Note: the PDK is modified. The flow below ran on IHP SG13G2 with a modified .lib file, in which the cells' delays, pin capacitances and power were randomly rescaled. The results are therefore not those of the original IHP SG13G2. The other PDK files (.lef, .gds, wire RC) are unchanged.

### config.mk
export PLATFORM = ihp-sg13g2
export DESIGN_NAME = pipe_ctrl_unit
export DESIGN_NICKNAME = d
export VERILOG_FILES = /design/src/rtl/pipe_ctrl_unit.sv
export SDC_FILE = /design/constraint.sdc
export NUM_CORES = 1
export LEC_CHECK = 0
export CAP_MARGIN = 10
export CORE_MARGIN = 20
export CORE_UTILIZATION = 45
export CTS_CLUSTER_SIZE = 8
export DETAILED_ROUTE_END_ITERATION = 6
export DONT_BUFFER_PORTS = 1
export LIB_FILES = /design/modified/sg13g2_stdcell_typ_1p20V_25C.lib
export SKIP_CTS_REPAIR_TIMING = 1
export SYNTH_ARGS = -nofsm -noshare
export SYNTH_HDL_FRONTEND = slang
export SYNTH_SLANG_ARGS = --single-unit
### constraint.sdc
create_clock -name clk -period 1.1 [get_ports clk]
set_input_delay 0.11 -clock clk [delete_from_list [all_inputs] [get_ports clk]]
set_output_delay 0.11 -clock clk [all_outputs]
set_load 0.02 [all_outputs]
### src/rtl/pipe_ctrl_unit.sv
// Centralised control for the 5-stage MIPS pipeline: D-stage decode, E/M/W
// control registers, Tuse/Tnew stall detection and operand forwarding selects.
module pipe_ctrl_unit #(
    parameter int RA_W     = 5,
    parameter int LINK_REG = 31,
    parameter bit EN_SLT   = 1'b1,
    parameter bit EN_JR    = 1'b1
) (
    input  logic            clk,
    input  logic            reset,
    input  logic [31:0]     instr_D,
    output logic            stall,
    output logic            ext_op_D,
    output logic [1:0]      npc_sel_D,
    output logic [1:0]      fwd_rs_D,
    output logic [1:0]      fwd_rt_D,
    output logic [1:0]      fwd_rs_E,
    output logic [1:0]      fwd_rt_E,
    output logic            fwd_rt_M,
    output logic [1:0]      alu_op_E,
    output logic            bsel_E,
    output logic            lui_E,
    output logic            dm_wr_M,
    output logic            rf_wr_W,
    output logic [1:0]      wd_sel_W,
    output logic [RA_W-1:0] wa_W
);
    localparam logic [5:0] OP_RTYPE = 6'h00;
    localparam logic [5:0] OP_ORI   = 6'h0d;
    localparam logic [5:0] OP_LW    = 6'h23;
    localparam logic [5:0] OP_SW    = 6'h2b;
    localparam logic [5:0] OP_BEQ   = 6'h04;
    localparam logic [5:0] OP_LUI   = 6'h0f;
    localparam logic [5:0] OP_J     = 6'h02;
    localparam logic [5:0] OP_JAL   = 6'h03;
    localparam logic [5:0] FN_ADDU  = 6'h21;
    localparam logic [5:0] FN_SUBU  = 6'h23;
    localparam logic [5:0] FN_SLT   = 6'h2a;
    localparam logic [5:0] FN_JR    = 6'h08;

    typedef struct packed {
        logic [1:0]      alu_op;
        logic            bsel;
        logic            lui;
        logic            dm_wr;
        logic            rf_wr;
        logic [1:0]      wd_sel;
        logic [RA_W-1:0] wa;
        logic [1:0]      tnew;
        logic [RA_W-1:0] rs;
        logic [RA_W-1:0] rt;
    } ctl_t;

    function automatic logic [1:0] tnew_dec(input logic [1:0] t);
        return (t == 2'd0) ? 2'd0 : t - 2'd1;
    endfunction

    // A producer still computing its result when the consumer needs it.
    function automatic logic pending(input logic wr, input logic [RA_W-1:0] wa,
                                     input logic [1:0] tnew, input logic [RA_W-1:0] r,
                                     input logic [1:0] tuse);
        return wr && (r != '0) && (wa == r) && (tnew > tuse);
    endfunction

    function automatic logic ready(input logic wr, input logic [RA_W-1:0] wa,
                                   input logic [1:0] tnew, input logic [RA_W-1:0] r);
        return wr && (wa != '0) && (wa == r) && (tnew == 2'd0);
    endfunction

    function automatic logic [1:0] fwd_sel(input logic young, input logic old);
        return young ? 2'd1 : (old ? 2'd2 : 2'd0);
    endfunction

    logic [5:0]      op, fn;
    logic [RA_W-1:0] rs_f, rt_f, rd_f;
    logic            rd_rs, rd_rt;
    logic [1:0]      tuse_rs_D, tuse_rt_D;
    ctl_t            dec_D, e_d, e_q;
    logic            m_rf_wr_q, m_dm_wr_q;
    logic [1:0]      m_wd_sel_q, m_tnew_q;
    logic [RA_W-1:0] m_wa_q, m_rt_q;
    logic            w_rf_wr_q;
    logic [1:0]      w_wd_sel_q;
    logic [RA_W-1:0] w_wa_q;
    logic            unused_shamt;

    assign op   = instr_D[31:26];
    assign fn   = instr_D[5:0];
    assign rs_f = RA_W'(instr_D[25:21]);
    assign rt_f = RA_W'(instr_D[20:16]);
    assign rd_f = RA_W'(instr_D[15:11]);
    // No decoded instruction uses the shift amount.
    assign unused_shamt = ^instr_D[10:6];

    always_comb begin
        dec_D     = '0;
        ext_op_D  = 1'b0;
        npc_sel_D = 2'd0;
        rd_rs     = 1'b0;
        rd_rt     = 1'b0;
        tuse_rs_D = 2'd0;
        tuse_rt_D = 2'd0;
        case (op)
            OP_RTYPE: begin
                case (fn)
                    FN_ADDU, FN_SUBU: begin
                        dec_D.rf_wr  = 1'b1;
                        dec_D.wa     = rd_f;
                        dec_D.tnew   = 2'd1;
                        dec_D.alu_op = (fn == FN_SUBU) ? 2'd1 : 2'd0;
                        rd_rs = 1'b1; tuse_rs_D = 2'd1;
                        rd_rt = 1'b1; tuse_rt_D = 2'd1;
                    end
                    FN_SLT: if (EN_SLT) begin
                        dec_D.rf_wr  = 1'b1;
                        dec_D.wa     = rd_f;
                        dec_D.tnew   = 2'd1;
                        dec_D.alu_op = 2'd3;
                        rd_rs = 1'b1; tuse_rs_D = 2'd1;
                        rd_rt = 1'b1; tuse_rt_D = 2'd1;
                    end
                    FN_JR: if (EN_JR) begin
                        npc_sel_D = 2'd3;
                        rd_rs     = 1'b1;
                    end
                    default: ;
                endcase
            end
            OP_ORI: begin
                dec_D.alu_op = 2'd2;
                dec_D.bsel   = 1'b1;
                dec_D.rf_wr  = 1'b1;
                dec_D.wa     = rt_f;
                dec_D.tnew   = 2'd1;
                rd_rs = 1'b1; tuse_rs_D = 2'd1;
            end
            OP_LW: begin
                ext_op_D     = 1'b1;
                dec_D.bsel   = 1'b1;
                dec_D.rf_wr  = 1'b1;
                dec_D.wd_sel = 2'd1;
                dec_D.wa     = rt_f;
                dec_D.tnew   = 2'd2;
                rd_rs = 1'b1; tuse_rs_D = 2'd1;
            end
            OP_SW: begin
                ext_op_D    = 1'b1;
                dec_D.bsel  = 1'b1;
                dec_D.dm_wr = 1'b1;
                rd_rs = 1'b1; tuse_rs_D = 2'd1;
                rd_rt = 1'b1; tuse_rt_D = 2'd2;
            end
            OP_BEQ: begin
                npc_sel_D = 2'd1;
                rd_rs     = 1'b1;
                rd_rt     = 1'b1;
            end
            OP_LUI: begin
                dec_D.lui   = 1'b1;
                dec_D.rf_wr = 1'b1;
                dec_D.wa    = rt_f;
                dec_D.tnew  = 2'd1;
            end
            OP_J:    npc_sel_D = 2'd2;
            OP_JAL: begin
                npc_sel_D    = 2'd2;
                dec_D.rf_wr  = 1'b1;
                dec_D.wd_sel = 2'd2;
                dec_D.wa     = RA_W'(LINK_REG);
            end
            default: ;
        endcase
        // Unread source fields are zeroed so they can never stall or forward.
        dec_D.rs = rd_rs ? rs_f : '0;
        dec_D.rt = rd_rt ? rt_f : '0;
    end

    assign stall = pending(e_q.rf_wr, e_q.wa, e_q.tnew, dec_D.rs, tuse_rs_D)
                 | pending(m_rf_wr_q, m_wa_q, m_tnew_q, dec_D.rs, tuse_rs_D)
                 | pending(e_q.rf_wr, e_q.wa, e_q.tnew, dec_D.rt, tuse_rt_D)
                 | pending(m_rf_wr_q, m_wa_q, m_tnew_q, dec_D.rt, tuse_rt_D);

    assign e_d = stall ? '0 : dec_D;

    assign fwd_rs_D = fwd_sel(ready(e_q.rf_wr, e_q.wa, e_q.tnew, dec_D.rs),
                              ready(m_rf_wr_q, m_wa_q, m_tnew_q, dec_D.rs));
    assign fwd_rt_D = fwd_sel(ready(e_q.rf_wr, e_q.wa, e_q.tnew, dec_D.rt),
                              ready(m_rf_wr_q, m_wa_q, m_tnew_q, dec_D.rt));
    assign fwd_rs_E = fwd_sel(ready(m_rf_wr_q, m_wa_q, m_tnew_q, e_q.rs),
                              ready(w_rf_wr_q, w_wa_q, 2'd0, e_q.rs));
    assign fwd_rt_E = fwd_sel(ready(m_rf_wr_q, m_wa_q, m_tnew_q, e_q.rt),
                              ready(w_rf_wr_q, w_wa_q, 2'd0, e_q.rt));
    assign fwd_rt_M = ready(w_rf_wr_q, w_wa_q, 2'd0, m_rt_q);

    // D -> E -> M -> W control registers
    always_ff @(posedge clk) begin
        if (reset) begin
            e_q        <= '0;
            m_rf_wr_q  <= 1'b0;
            m_dm_wr_q  <= 1'b0;
            m_wd_sel_q <= 2'd0;
            m_tnew_q   <= 2'd0;
            m_wa_q     <= '0;
            m_rt_q     <= '0;
            w_rf_wr_q  <= 1'b0;
            w_wd_sel_q <= 2'd0;
            w_wa_q     <= '0;
        end else begin
            e_q        <= e_d;
            m_rf_wr_q  <= e_q.rf_wr;
            m_dm_wr_q  <= e_q.dm_wr;
            m_wd_sel_q <= e_q.wd_sel;
            m_tnew_q   <= tnew_dec(e_q.tnew);
            m_wa_q     <= e_q.wa;
            m_rt_q     <= e_q.rt;
            w_rf_wr_q  <= m_rf_wr_q;
            w_wd_sel_q <= m_wd_sel_q;
            w_wa_q     <= m_wa_q;
        end
    end

    assign alu_op_E = e_q.alu_op;
    assign bsel_E   = e_q.bsel;
    assign lui_E    = e_q.lui;
    assign dm_wr_M  = m_dm_wr_q;
    assign rf_wr_W  = w_rf_wr_q;
    assign wd_sel_W = w_wd_sel_q;
    assign wa_W     = w_wa_q;
endmodule

### ihp-sg13g2_excerpts/config.mk
# Some lines of ihp-sg13g2/config.mk
# A value set with ?= is a default, which the design's own settings replace.
export DONT_USE_CELLS += \
sg13g2_lgcp_1 \
sg13g2_sighold \
sg13g2_slgcp_1 \
sg13g2_dfrbp_2
export IO_PLACER_V ?= Metal2
export IO_PLACER_H ?= Metal3
export MIN_ROUTING_LAYER    ?= Metal2
export MAX_ROUTING_LAYER    ?= Metal5
### ihp-sg13g2_excerpts/tech.lef
# Some lines of ihp-sg13g2/lef/sg13g2_tech.lef
LAYER Metal2
  TYPE ROUTING ;
  DIRECTION VERTICAL ;
  PITCH 0.48 ;
  WIDTH 0.20 ;
END Metal2
LAYER Metal3
  TYPE ROUTING ;
  DIRECTION HORIZONTAL ;
  PITCH 0.42 ;
  WIDTH 0.20 ;
END Metal3
LAYER Metal4
  TYPE ROUTING ;
  DIRECTION VERTICAL ;
  PITCH 0.48 ;
  WIDTH 0.20 ;
END Metal4
LAYER Metal5
  TYPE ROUTING ;
  DIRECTION HORIZONTAL ;
  PITCH 0.42 ;
  WIDTH 0.20 ;
END Metal5
# Some lines of ihp-sg13g2/lef/sg13g2_stdcell.lef
SITE CoreSite
  CLASS CORE ;
  SIZE 0.48 BY 3.78 ;
END CoreSite
### ihp-sg13g2_excerpts/setRC.tcl
# Some lines of ihp-sg13g2/setRC.tcl
# kohm/um and pF/um, for estimates until the routed wires are extracted.
set_layer_rc -layer Metal2 -resistance 2.53519E-03 -capacitance 1.69121E-04
set_layer_rc -layer Metal3 -resistance 1.54329E-03 -capacitance 1.82832E-04
set_layer_rc -layer Metal4 -resistance 6.31424E-04 -capacitance 1.66454E-04
set_layer_rc -layer Metal5 -resistance 6.84051E-04 -capacitance 8.57431E-05
set_wire_rc -signal -resistance 2.07259E-03 -capacitance 1.73072E-04
set_wire_rc -clock -resistance 2.48603E-03 -capacitance 1.44812E-04
### ihp-sg13g2_excerpts/modified/cells.lib
/* Modified .lib (not the original IHP SG13G2 values) */
/* Excerpt of the modified library that the flow read. It holds, for a selection of cell families,
   the type with the most total area after synthesis of the first run. Some cells of the worst setup
   path after layout of the first run are included. Delay tables are given for some arcs of that
   path, cut to the rows and columns near its slews and loads. Where several tables fit an arc's
   edges, the slowest sets its delay; tables that set no delay on this path are left out. Further
   tables are examples, with their first few index points only. Everything else is left out. */
/* /design/modified/sg13g2_stdcell_typ_1p20V_25C.lib (modified) */
library (sg13g2_stdcell_typ_1p20V_25C) {
  delay_model : table_lookup;
  capacitive_load_unit (1,pf);
  leakage_power_unit : "1pW";
  time_unit : "1ns";
  voltage_unit : "1V";
  nom_voltage : 1.2;
  power_lut_template (POWER_7x7ds1) {
    variable_1 : input_transition_time;
    variable_2 : total_output_net_capacitance;
  }
  lu_table_template (TIMING_DELAY_7x7ds1) {
    variable_1 : input_net_transition;
    variable_2 : total_output_net_capacitance;
  }
  power_lut_template (passive_POWER_7x1ds1) {
    variable_1 : input_transition_time;
  }
  cell (sg13g2_a221oi_1) {
    area : 14.5152;
    cell_leakage_power : 366.226;
    pin (Y) {
      direction : "output";
      function : "!((A1*A2)+(B1*B2)+C1)";
      timing () {
        related_pin : "B2";
        timing_sense : negative_unate;
        timing_type : combinational;
        when : "(A1 * !A2 * B1 * !C1)";
        cell_rise (TIMING_DELAY_7x7ds1) {
          index_1 ("0.0186, 0.0966");
          index_2 ("0.001, 0.0234");
          values ( \
            "0.0783553, 0.224037", \
            "0.0994749, 0.246441" \
          );
        }
      }
    }
    pin (A1) {
      direction : "input";
      capacitance : 0.00207658;
    }
    pin (A2) {
      direction : "input";
      capacitance : 0.00210173;
    }
    pin (B1) {
      direction : "input";
      capacitance : 0.00204717;
    }
    pin (B2) {
      direction : "input";
      capacitance : 0.00211441;
    }
    pin (C1) {
      direction : "input";
      capacitance : 0.00199913;
    }
  }
  cell (sg13g2_and2_1) {
    area : 9.072;
    cell_leakage_power : 191.278;
    pin (X) {
      direction : "output";
      function : "(A*B)";
      timing () {
        related_pin : "A";
        timing_sense : positive_unate;
        timing_type : combinational;
        cell_rise (TIMING_DELAY_7x7ds1) {
          index_1 ("0.0186, 0.0966, 0.174");
          index_2 ("0.001, 0.0234, 0.039");
          values ( \
            "0.0411044, 0.0837508, 0.110847", \
            "0.0610621, 0.104312, 0.131361", \
            "0.0741588, 0.117921, 0.14511" \
          );
        }
      }
    }
    pin (A) {
      direction : "input";
      capacitance : 0.00177979;
    }
    pin (B) {
      direction : "input";
      capacitance : 0.00177528;
    }
  }
  cell (sg13g2_buf_2) {
    area : 9.072;
    pin (X) {
      direction : "output";
      function : "A";
      timing () {
        related_pin : "A";
        timing_sense : positive_unate;
        timing_type : combinational;
        cell_fall (TIMING_DELAY_7x7ds1) {
          index_1 ("0.0186, 0.0966");
          index_2 ("0.001, 0.0468");
          values ( \
            "0.0634896, 0.127471", \
            "0.101222, 0.166555" \
          );
        }
      }
    }
    pin (A) {
      direction : "input";
      capacitance : 0.00233114;
    }
  }
  cell (sg13g2_buf_8) {
    area : 23.5872;
    cell_leakage_power : 955.912;
    pin (X) {
      direction : "output";
      function : "A";
    }
    pin (A) {
      direction : "input";
      capacitance : 0.00762354;
    }
  }
  cell (sg13g2_dfrbpq_1) {
    area : 48.9888;
    cell_leakage_power : 816.826;
    pin (Q) {
      direction : "output";
      function : "IQ";
    }
    pin (CLK) {
      direction : "input";
      capacitance : 0.0025758;
      internal_power () {
        rise_power (passive_POWER_7x1ds1) {
          index_1 ("0.0186, 0.0966");
          values ( \
            "0.0122619, 0.0118332" \
          );
        }
      }
    }
    pin (D) {
      direction : "input";
      capacitance : 0.00132025;
    }
    pin (RESET_B) {
      direction : "input";
      capacitance : 0.00473059;
    }
    ff (IQ,IQN) {
      clear : "RESET_B'";
      clocked_on : "CLK";
      next_state : "D";
    }
  }
  cell (sg13g2_dfrbpq_2) {
    area : 50.8032;
    pin (Q) {
      direction : "output";
      function : "IQ";
      timing () {
        related_pin : "CLK";
        timing_sense : non_unate;
        timing_type : rising_edge;
        cell_fall (TIMING_DELAY_7x7ds1) {
          index_1 ("0.0186, 0.0966");
          index_2 ("0.001, 0.0468, 0.078");
          values ( \
            "0.15512, 0.213127, 0.245732", \
            "0.190067, 0.248007, 0.280647" \
          );
        }
      }
    }
    pin (CLK) {
      direction : "input";
      capacitance : 0.00258453;
    }
    pin (D) {
      direction : "input";
      capacitance : 0.00132365;
    }
    pin (RESET_B) {
      direction : "input";
      capacitance : 0.00477157;
    }
    ff (IQ,IQN) {
      clear : "RESET_B'";
      clocked_on : "CLK";
      next_state : "D";
    }
  }
  cell (sg13g2_inv_1) {
    area : 5.4432;
    cell_leakage_power : 154.988;
    pin (Y) {
      direction : "output";
      function : "!(A)";
      timing () {
        related_pin : "A";
        timing_sense : negative_unate;
        timing_type : combinational;
        cell_rise (TIMING_DELAY_7x7ds1) {
          index_1 ("0.0186, 0.0966");
          index_2 ("0.001, 0.0234");
          values ( \
            "0.0156292, 0.0645216", \
            "0.0302734, 0.096808" \
          );
        }
      }
    }
    pin (A) {
      direction : "input";
      capacitance : 0.00197854;
    }
  }
  cell (sg13g2_nand2_1) {
    area : 7.2576;
    cell_leakage_power : 130.805;
    pin (Y) {
      direction : "output";
      function : "!(A*B)";
    }
    pin (A) {
      direction : "input";
      capacitance : 0.00225103;
    }
    pin (B) {
      direction : "input";
      capacitance : 0.00232293;
    }
  }
  cell (sg13g2_nand4_1) {
    area : 10.8864;
    pin (Y) {
      direction : "output";
      function : "!(A*B*C*D)";
      timing () {
        related_pin : "B";
        timing_sense : negative_unate;
        timing_type : combinational;
        cell_fall (TIMING_DELAY_7x7ds1) {
          index_1 ("0.0966, 0.174, 0.3294");
          index_2 ("0.001, 0.0234, 0.039");
          values ( \
            "0.0786546, 0.227792, 0.327369", \
            "0.0935842, 0.252392, 0.352701", \
            "0.115156, 0.297131, 0.401626" \
          );
        }
      }
    }
    pin (A) {
      direction : "input";
      capacitance : 0.0022394;
    }
    pin (B) {
      direction : "input";
      capacitance : 0.00234807;
    }
    pin (C) {
      direction : "input";
      capacitance : 0.00236267;
    }
    pin (D) {
      direction : "input";
      capacitance : 0.00233949;
    }
  }
  cell (sg13g2_nor4_2) {
    area : 21.7728;
    cell_leakage_power : 253.409;
    pin (Y) {
      direction : "output";
      function : "!(A+B+C+D)";
      timing () {
        related_pin : "D";
        timing_sense : negative_unate;
        timing_type : combinational;
        cell_rise (TIMING_DELAY_7x7ds1) {
          index_1 ("0.0186, 0.0966");
          index_2 ("0.001, 0.0468");
          values ( \
            "0.0485674, 0.265133", \
            "0.067499, 0.285114" \
          );
        }
      }
      internal_power () {
        related_pin : "D";
        rise_power (POWER_7x7ds1) {
          index_1 ("0.0186, 0.0966, 0.174");
          index_2 ("0.001, 0.0468, 0.078");
          values ( \
            "0.00817592, 0.00888925, 0.00887189", \
            "0.00782108, 0.00835724, 0.00844555", \
            "0.00811665, 0.00820232, 0.00828117" \
          );
        }
      }
    }
    pin (A) {
      direction : "input";
      capacitance : 0.00501023;
    }
    pin (B) {
      direction : "input";
      capacitance : 0.00497393;
    }
    pin (C) {
      direction : "input";
      capacitance : 0.00493469;
    }
    pin (D) {
      direction : "input";
      capacitance : 0.00481455;
    }
  }
  cell (sg13g2_o21ai_1) {
    area : 9.072;
    cell_leakage_power : 255.813;
    pin (Y) {
      direction : "output";
      function : "!((A1+A2)*B1)";
      timing () {
        related_pin : "A1";
        timing_sense : negative_unate;
        timing_type : combinational;
        cell_rise (TIMING_DELAY_7x7ds1) {
          index_1 ("0.0186, 0.0966");
          index_2 ("0.001, 0.0234, 0.039");
          values ( \
            "0.043447, 0.145358, 0.21514", \
            "0.0619764, 0.166421, 0.236387" \
          );
        }
      }
    }
    pin (A1) {
      direction : "input";
      capacitance : 0.00306811;
    }
    pin (A2) {
      direction : "input";
      capacitance : 0.00303995;
    }
    pin (B1) {
      direction : "input";
      capacitance : 0.00292076;
    }
  }
  cell (sg13g2_or2_2) {
    area : 10.8864;
    pin (X) {
      direction : "output";
      function : "(A+B)";
      timing () {
        related_pin : "A";
        timing_sense : positive_unate;
        timing_type : combinational;
        cell_rise (TIMING_DELAY_7x7ds1) {
          index_1 ("0.0186, 0.0966, 0.174");
          index_2 ("0.001, 0.0468");
          values ( \
            "0.0679089, 0.140951", \
            "0.110284, 0.18411", \
            "0.139232, 0.215243" \
          );
        }
      }
    }
    pin (A) {
      direction : "input";
      capacitance : 0.00216136;
    }
    pin (B) {
      direction : "input";
      capacitance : 0.00200959;
    }
  }
  cell (sg13g2_or4_1) {
    area : 14.5152;
    cell_leakage_power : 232.084;
    pin (X) {
      direction : "output";
      function : "(A+B+C+D)";
    }
    pin (A) {
      direction : "input";
      capacitance : 0.00227731;
    }
    pin (B) {
      direction : "input";
      capacitance : 0.00219749;
    }
    pin (C) {
      direction : "input";
      capacitance : 0.00216866;
    }
    pin (D) {
      direction : "input";
      capacitance : 0.00209642;
    }
  }
  cell (sg13g2_tiehi) {
    area : 7.2576;
    cell_leakage_power : 99.8737;
    pin (L_HI) {
      direction : "output";
      function : "1";
    }
  }
  cell (sg13g2_xor2_1) {
    area : 14.5152;
    cell_leakage_power : 247.655;
    pin (X) {
      direction : "output";
      function : "(A^B)";
      timing () {
        related_pin : "A";
        timing_sense : positive_unate;
        timing_type : combinational;
        when : "!B";
        cell_fall (TIMING_DELAY_7x7ds1) {
          index_1 ("0.0186, 0.0966");
          index_2 ("0.001, 0.0234");
          values ( \
            "0.0701255, 0.119352", \
            "0.0932656, 0.143303" \
          );
        }
      }
      internal_power () {
        related_pin : "B";
        rise_power (POWER_7x7ds1) {
          index_1 ("0.0186, 0.0966, 0.174");
          index_2 ("0.001, 0.0234, 0.039");
          values ( \
            "0.00831214, 0.00782236, 0.00756915", \
            "0.00749698, 0.00743204, 0.00726844", \
            "0.00731491, 0.00733968, 0.00721962" \
          );
        }
      }
    }
    pin (A) {
      direction : "input";
      capacitance : 0.00488348;
    }
    pin (B) {
      direction : "input";
      capacitance : 0.00436527;
    }
  }
}
Results with the modified .lib:
-- The excerpt's cells in the synthesized netlist of the first run
- instances and area (library cell ; number ; area (µm²)):
    dfrbpq_1 ; 49 ; 2400.5
    xor2_1 ; 29 ; 420.9
    nor4_2 ; 16 ; 348.4
    nand2_1 ; 18 ; 130.6
    o21ai_1 ; 13 ; 117.9
    a221oi_1 ; 7 ; 101.6
    buf_8 ; 4 ; 94.3
    and2_1 ; 8 ; 72.6
    or4_1 ; 5 ; 72.6
    nand4_1 ; 5 ; 54.4
    inv_1 ; 9 ; 49.0
    buf_2 ; 2 ; 18.1
    tiehi ; 1 ; 7.3
    types not in the excerpt (18) ; 128 ; 1335.3
    total ; 294 ; 5223.6

-- Slew, load and delay along the final worst setup path of the first run
With extracted wires. A load is pins plus wire; the timer also models wire resistance, so a delay can differ from the table's value at that load.
- path kind: reg-to-output
- launch clock arrival: 0.2454 ns
- arcs (library cell ; timing arc ; edges ; input wire delay (ns) ; input transition (ns) ; output load (pF) ; cell delay (ns)):
    dfrbpq_2 ; CLK to Q ; rise to fall ; 0.0000 ; 0.0464 ; 0.0104 ; 0.1795
    buf_2 ; A to X ; fall to fall ; 0.0001 ; 0.0276 ; 0.0081 ; 0.0778
    xor2_1 ; A to X ; fall to fall ; 0.0001 ; 0.0266 ; 0.0064 ; 0.0844
    nor4_2 ; D to Y ; fall to rise ; 0.0001 ; 0.0450 ; 0.0094 ; 0.0948
    nand4_1 ; B to Y ; rise to fall ; 0.0001 ; 0.1082 ; 0.0023 ; 0.0893
    a21o_1 ; B1 to X ; fall to fall ; 0.0000 ; 0.0614 ; 0.0066 ; 0.0905
    a221oi_1 ; B2 to Y ; fall to rise ; 0.0001 ; 0.0269 ; 0.0152 ; 0.1732
    buf_8 ; A to X ; rise to rise ; 0.0003 ; 0.1808 ; 0.0280 ; 0.1359
    or2_2 ; A to X ; rise to rise ; 0.0011 ; 0.0356 ; 0.0228 ; 0.1119
- arrival: 1.2847 ns
- data required time: 0.9900 ns
- setup slack: -0.2947 ns

Results with the modified .lib:
==> flow_metrics.tcl, run 1 <==
set metrics [dict create \
    run_status "finished with violations" \
    violations "max-fanout violations, negative setup slack" \
    end_kind "primary output" \
    synth-compound-area-share_pct 6.63 \
    post_drt_wl_per_cell_um 25.7 \
    cpPeakStageDelay_ns 0.18 \
    synth_area_leaders "dfrbpq_1 46%, xor2_1 8.1%, nor4_2 6.7%" \
    fin_util_pct 63.7 \
    multiInputGateArea_um2 2690 \
    synth_comb_area_leader "simple AND/OR/NAND/NOR gates" \
    clock_skew_ns 0.00781 \
    clk_pin_slew_ns 0.05 \
    final_area_um2 6990 \
    antenna_found_initial 0 \
    holdCritPathClass "in2reg" \
    mostFrequentLayoutCells "49 x tiehi, 40 x buf_1, 38 x dfrbpq_1" \
    crit_end "stall" \
    p_leak_nw 483 \
    n_fill_cell 561 \
    maxSlewHeadroom_pct 76.8 \
    worstSetupPathType "reg2out" \
    fin_tns_setup_ns -3.79 \
    worstPathRequired_ns 0.99 \
    fin_nets 467 \
    taps 0 \
    final_cells 438 \
    rr_endpoint "e_q[5]" \
    vias 2435 \
    grt-ovfl-total 0 \
    clk_latency_ns 0.25 \
    drt-vias-per-instance 5.56 \
    regArea_um2 2420 \
    yosys_warnings 1 \
    first_pass_iters 4 \
    ys_types 31 \
    area_growth_pct 33.9 \
    min_from "instr_D[31]" \
    tritoncts "built" \
    crit_start "e_q[15]" \
    synthMuxAreaShare_pct 0 \
    total_power_mw 3.61 \
    ir_drop_uv 5210 \
    worst-path-max-fanout 6 \
    grt_pass1_wl_um 16000 \
    r2r-start "e_q[15]" \
    hpwl_um 8210 \
    cts.sinks 49 \
    drive_gt1_share_pct 21.0 \
    die_h_um 148 \
    die_w_um 148 \
    avgSynthCellArea_um2 17.8 \
    r2r_slack_ns -0.19 \
    worst_slew_pin_slew_ns 0.582 \
    arrival_ns 1.28 \
    dpl-instance-area_um2 5890 \
    portBuffers 0 \
    whs_path_depth 2 \
    rsz0062_at_grt "yes" \
    synth_top_area_share_pct 46.0 \
    initial_utilization_pct 47.6 \
    start_kind "flop" \
    layout_setup_ws_ns -0.295 \
    max_freq_ghz 0.717 \
    yosysTopAreaCell "dfrbpq_1" \
    die_area_um2 21800 \
    cts_buffers 9 \
    drc 0 \
    ant_nets 0 \
    period_needed_ns 1.39 \
    drv_fanout 1 \
    rows 27 \
    r2r_cells 11 \
    whs_ns 0.0148 \
    grt_max_degree 32 \
    hold_violations 0 \
    ys_seq_elements 49 \
    core-area_um2 11000 \
    drt-total-wl_um 11200 \
    yosys.area_share.simple_pct 30.0 \
    dp_slack_ns -0.114 \
    drtIter0Drc 174 \
    p_per_area_nw_per_um2 517 \
    ctsHtreeMaxLevel 3 \
    dp_cells 381 \
    drv_cap 0 \
    clock_path_buffers 2 \
    place.gp.congestion 0.541 \
    synthXorXnorAreaFrac_pct 12.5 \
    netlist_instances 294 \
    setup_violations 31 \
    diodes 0 \
    mostFrequentLayoutCell "tiehi" \
    io_pins 60 \
    grt_pass1_vias 2391 \
    grt_use_total_pct 6.71 \
    syn_area_um2 5220 \
    synth-seq-area-share_pct 46.0 \
    clock-root-buffer "buf_4" \
    slew_viol_final 0 \
    cpMaxStageDelayCell "dfrbpq_2" \
    finalCritPeriodShare_pct 127 \
    crit_path_cell_trace "buf_2, xor2_1, nor4_2, nand4_1, a21o_1, a221oi_1, buf_8, or2_2" \
]
## kinds of logic (layout without fill, tap and decap cells)
family                 count (synthesis)  after routing
XOR/XNOR                              45             45
AND/OR/NAND/NOR                      142            142
other                                  1             49
AO/OA/AOI/OAI                         32             32
buffers and inverters                 25            121
flip-flops                            49             49
## per-layer routing
| layer | global-route usage (%) | wire (um) | up-vias |
|---|---|---|---|
| Metal5 | 0 | 0 | - |
| Metal4 | 0.214 | 488 | 0 |
| Metal3 | 9.73 | 4600 | 62 |
| Metal2 | 18.0 | 6160 | 1055 |
| Metal1 | - | - | 1318 |
## registers in the layout (all words and copies together), names as in the netlist, 2 cells and up
signal and cells:
m_rt_q 5, wd_sel_W 2, alu_op_E 2, e_q 21
m_wd_sel_q 2, wa_W 5, m_tnew_q 2, m_wa_q 5
## cell type report
class | count | area share (%)
Multi-Input combinational cell | 219 | 38.5
Sequential cell | 49 | 34.6
Timing Repair Buffer | 96 | 18.3
Tie cell | 49 | 5.08
Clock buffer | 16 | 2.78
Inverter | 9 | 0.700
## worst max-delay path: cells and delay by family (launching register included)
| family | cells | cell delay [ns] |
|---|---|---|
| xor+xnor | 1 | 0.08 |
| flops | 1 | 0.18 |
| compound gates | 2 | 0.26 |
| buf+inv | 2 | 0.22 |
| simple gates | 3 | 0.29 |
## power breakdown
part / switching, mW / internal, mW
sequential: 0.00447 / 2.68
combinational: 0.0949 / 0.0913
clock: 0.396 / 0.350
total: 0.495 / 3.12
## Yosys cell counts
cell       n
and3_1     3
a221oi_1   7
buf_2      2
nand2b_1   2
o21ai_1   13
nor3_2     1
or2_1      4
nor2b_1   27
nand2_1   18
buf_4      2
nor4_1    18
and2_1     8
tiehi      1
a22oi_1    2
or3_1      2
buf_8      4
a21o_1     4
nor3_1    10
nand3b_1   4
xor2_1    29
dfrbpq_1  49
nand3_1    7
a21oi_1    6
xnor2_1   16
nor2_1     9
nor4_2    16
inv_1      9
nand4_1    5
and4_1     3
or4_1      5
buf_1      8
## worst min path at each step
| stage | to | slack [ns] |
|---|---|---|
| detailed placement | e_q[11] | 0.17 |
| global placement | e_q[11] | 0.17 |
| CTS | e_q[11] | -0.10 |
| floorplan | e_q[4] | 0.18 |
| finish | lui_E | 0.01 |
| global route | lui_E | 0.004 |
Power figures use the tool's default switching activity.
==> run 2, diff against run 1 <==
Settings changed: CORE_MARGIN 20 to 24.
Results with the modified .lib:
==> run 2 against run 1 <==
The run still ends with max-fanout violations, negative setup slack unresolved. Clock skew grew 0.0027 ns. Sequential power is essentially flat. Final area shrank 2.7%. Non-clock buffer count shrank 10. Via count grew 0.49%. Setup slack gained 0.030 ns. Critical path type unchanged. Critical endpoint unchanged. Largest cell class unchanged. Highest routed layer unchanged.
==> flow_metrics.tcl, run 2 (same netlist as run 1, synthesis figures left out) <==
set metrics [dict create \
    start_kind "flop" \
    run_status "finished with violations" \
    ir_drop_uv 6850 \
    taps 0 \
    maxSlewHeadroom_pct 75.3 \
    antenna_found_initial 0 \
    slew_viol_final 0 \
    grt_max_degree 32 \
    clock_path_buffers 2 \
    cpMaxStageDelayCell "dfrbpq_2" \
    period_needed_ns 1.36 \
    p_leak_nw 498 \
    mostFrequentLayoutCells "49 x tiehi, 39 x dfrbpq_1, 31 x buf_1" \
    ant_nets 0 \
    worst_slew_pin_slew_ns 0.618 \
    arrival_ns 1.25 \
    grt_pass1_vias 2339 \
    fin_nets 457 \
    clk_latency_ns 0.25 \
    drv_cap 0 \
    grt-ovfl-total 0 \
    largest_reg_flops 21 \
    hold_violations 0 \
    post_drt_wl_per_cell_um 26.0 \
    p_per_area_nw_per_um2 529 \
    crit_path_cell_trace "xor2_1, nor4_2, buf_2, nand4_1, and2_1, a221oi_1, buf_2, or2_2" \
    vias 2447 \
    cts_buffers 9 \
    n_fill_cell 562 \
    crit_top_cell "buf_2" \
    cts.sinks 49 \
    ctsHtreeMaxLevel 3 \
    core-area_um2 11000 \
    worstPathRequired_ns 0.99 \
    drive_gt1_share_pct 22.0 \
    multiInputGateArea_um2 2700 \
    diodes 0 \
    worst-path-max-fanout 3 \
    drv_fanout 1 \
    clock_skew_ns 0.0105 \
    tritoncts "built" \
    initial_utilization_pct 47.6 \
    rows 27 \
    mostFrequentLayoutCell "tiehi" \
    hpwl_um 8120 \
    clk_pin_slew_ns 0.04 \
    grt_use_total_pct 5.82 \
    drc 0 \
    portBuffers 0 \
    largest-register "e_q" \
    whs_ns 0.0217 \
    place.gp.congestion 0.545 \
    worstSetupPathType "reg2out" \
    die_w_um 156 \
    grt_pass1_wl_um 15500 \
    drtIter0Drc 167 \
    rsz0062_at_grt "yes" \
    setup_violations 30 \
    die_h_um 156 \
    area_growth_pct 30.3 \
    drt-vias-per-instance 5.72 \
    regArea_um2 2420 \
    total_power_mw 3.60 \
    max_freq_ghz 0.733 \
    violations "max-fanout violations, negative setup slack" \
    layout_setup_ws_ns -0.265 \
    holdCritPathClass "in2reg" \
    clock-root-buffer "buf_4" \
    die_area_um2 24300 \
    first_pass_iters 4 \
    cpPeakStageDelay_ns 0.19 \
    end_kind "primary output" \
    io_pins 60 \
    finalCritPeriodShare_pct 124 \
    drt-total-wl_um 11100 \
]
## run 2: cell types whose count changed in the layout (fill, tap and decap cells not counted), sizes merged
cell,delta
buf,-6
dlygate4sd3,-4
## run 2: area by class of cell
type / instances / share of cell area (%)
flip-flops and latches: 49 / 35.5
clock buffers: 16 / 2.85
repair buffers: 86 / 16.0
inverters: 9 / 0.720
multi-input cells: 219 / 39.7
tie cells: 49 / 5.22
## run 2: worst paths after layout
path              slack (ns)            end        start  cells past startpoint
hold reg to reg         0.23  m_wd_sel_q[1]      e_q[18]                      1
setup / recovery       -0.26          stall      e_q[13]                      8
hold / removal          0.02        e_q[15]  instr_D[19]                      2
setup reg to reg       -0.12        e_q[13]      e_q[13]                     10
## run 2: report_power, final
part	total, mW	switching [mW]	internal, mW
Combinational	0.179	0.0943	0.0842
Sequential	2.68	0.00431	2.68
Clock	0.741	0.390	0.350
## run 2: worst max-delay path, delay by kind of cell, from the launching register on
family                    cells  cell delay, ns
AOI/OAI and AO/OA             1            0.12
xor gates and xnor gates      1            0.09
buffers and inverters         2            0.24
DFF                           1            0.19
and+or+nand+nor               4            0.37
## run 2: stage by stage
| stage | instances | util (%) | TNS [ns] | setup slack (ns) | cell area (um2) |
|---|---|---|---|---|---|
| 6_report | 428 | 62.0 | -1.92 | -0.265 | 6810 |
| 5_1_grt | 428 | 62.0 | -4.49 | -0.381 | 6810 |
| 4_1_cts | 397 | 55.3 | -2.91 | -0.349 | 6070 |
| 3_5_place_dp | 381 | 53.5 | -1.29 | -0.0725 | 5870 |
| 3_3_place_gp | 381 | 53.5 | -1.86 | -0.100 | 5870 |
| 2_1_floorplan | 342 | - | 0 | 0.0287 | 5570 |
## run 2: layer usage
layer	wire length, um	vias up	global-route usage [%]
Metal1	-	1300	-
Metal2	5980	1091	14.2
Metal3	4790	56	9.46
Metal4	356	0	0.170
Metal5	0	-	0
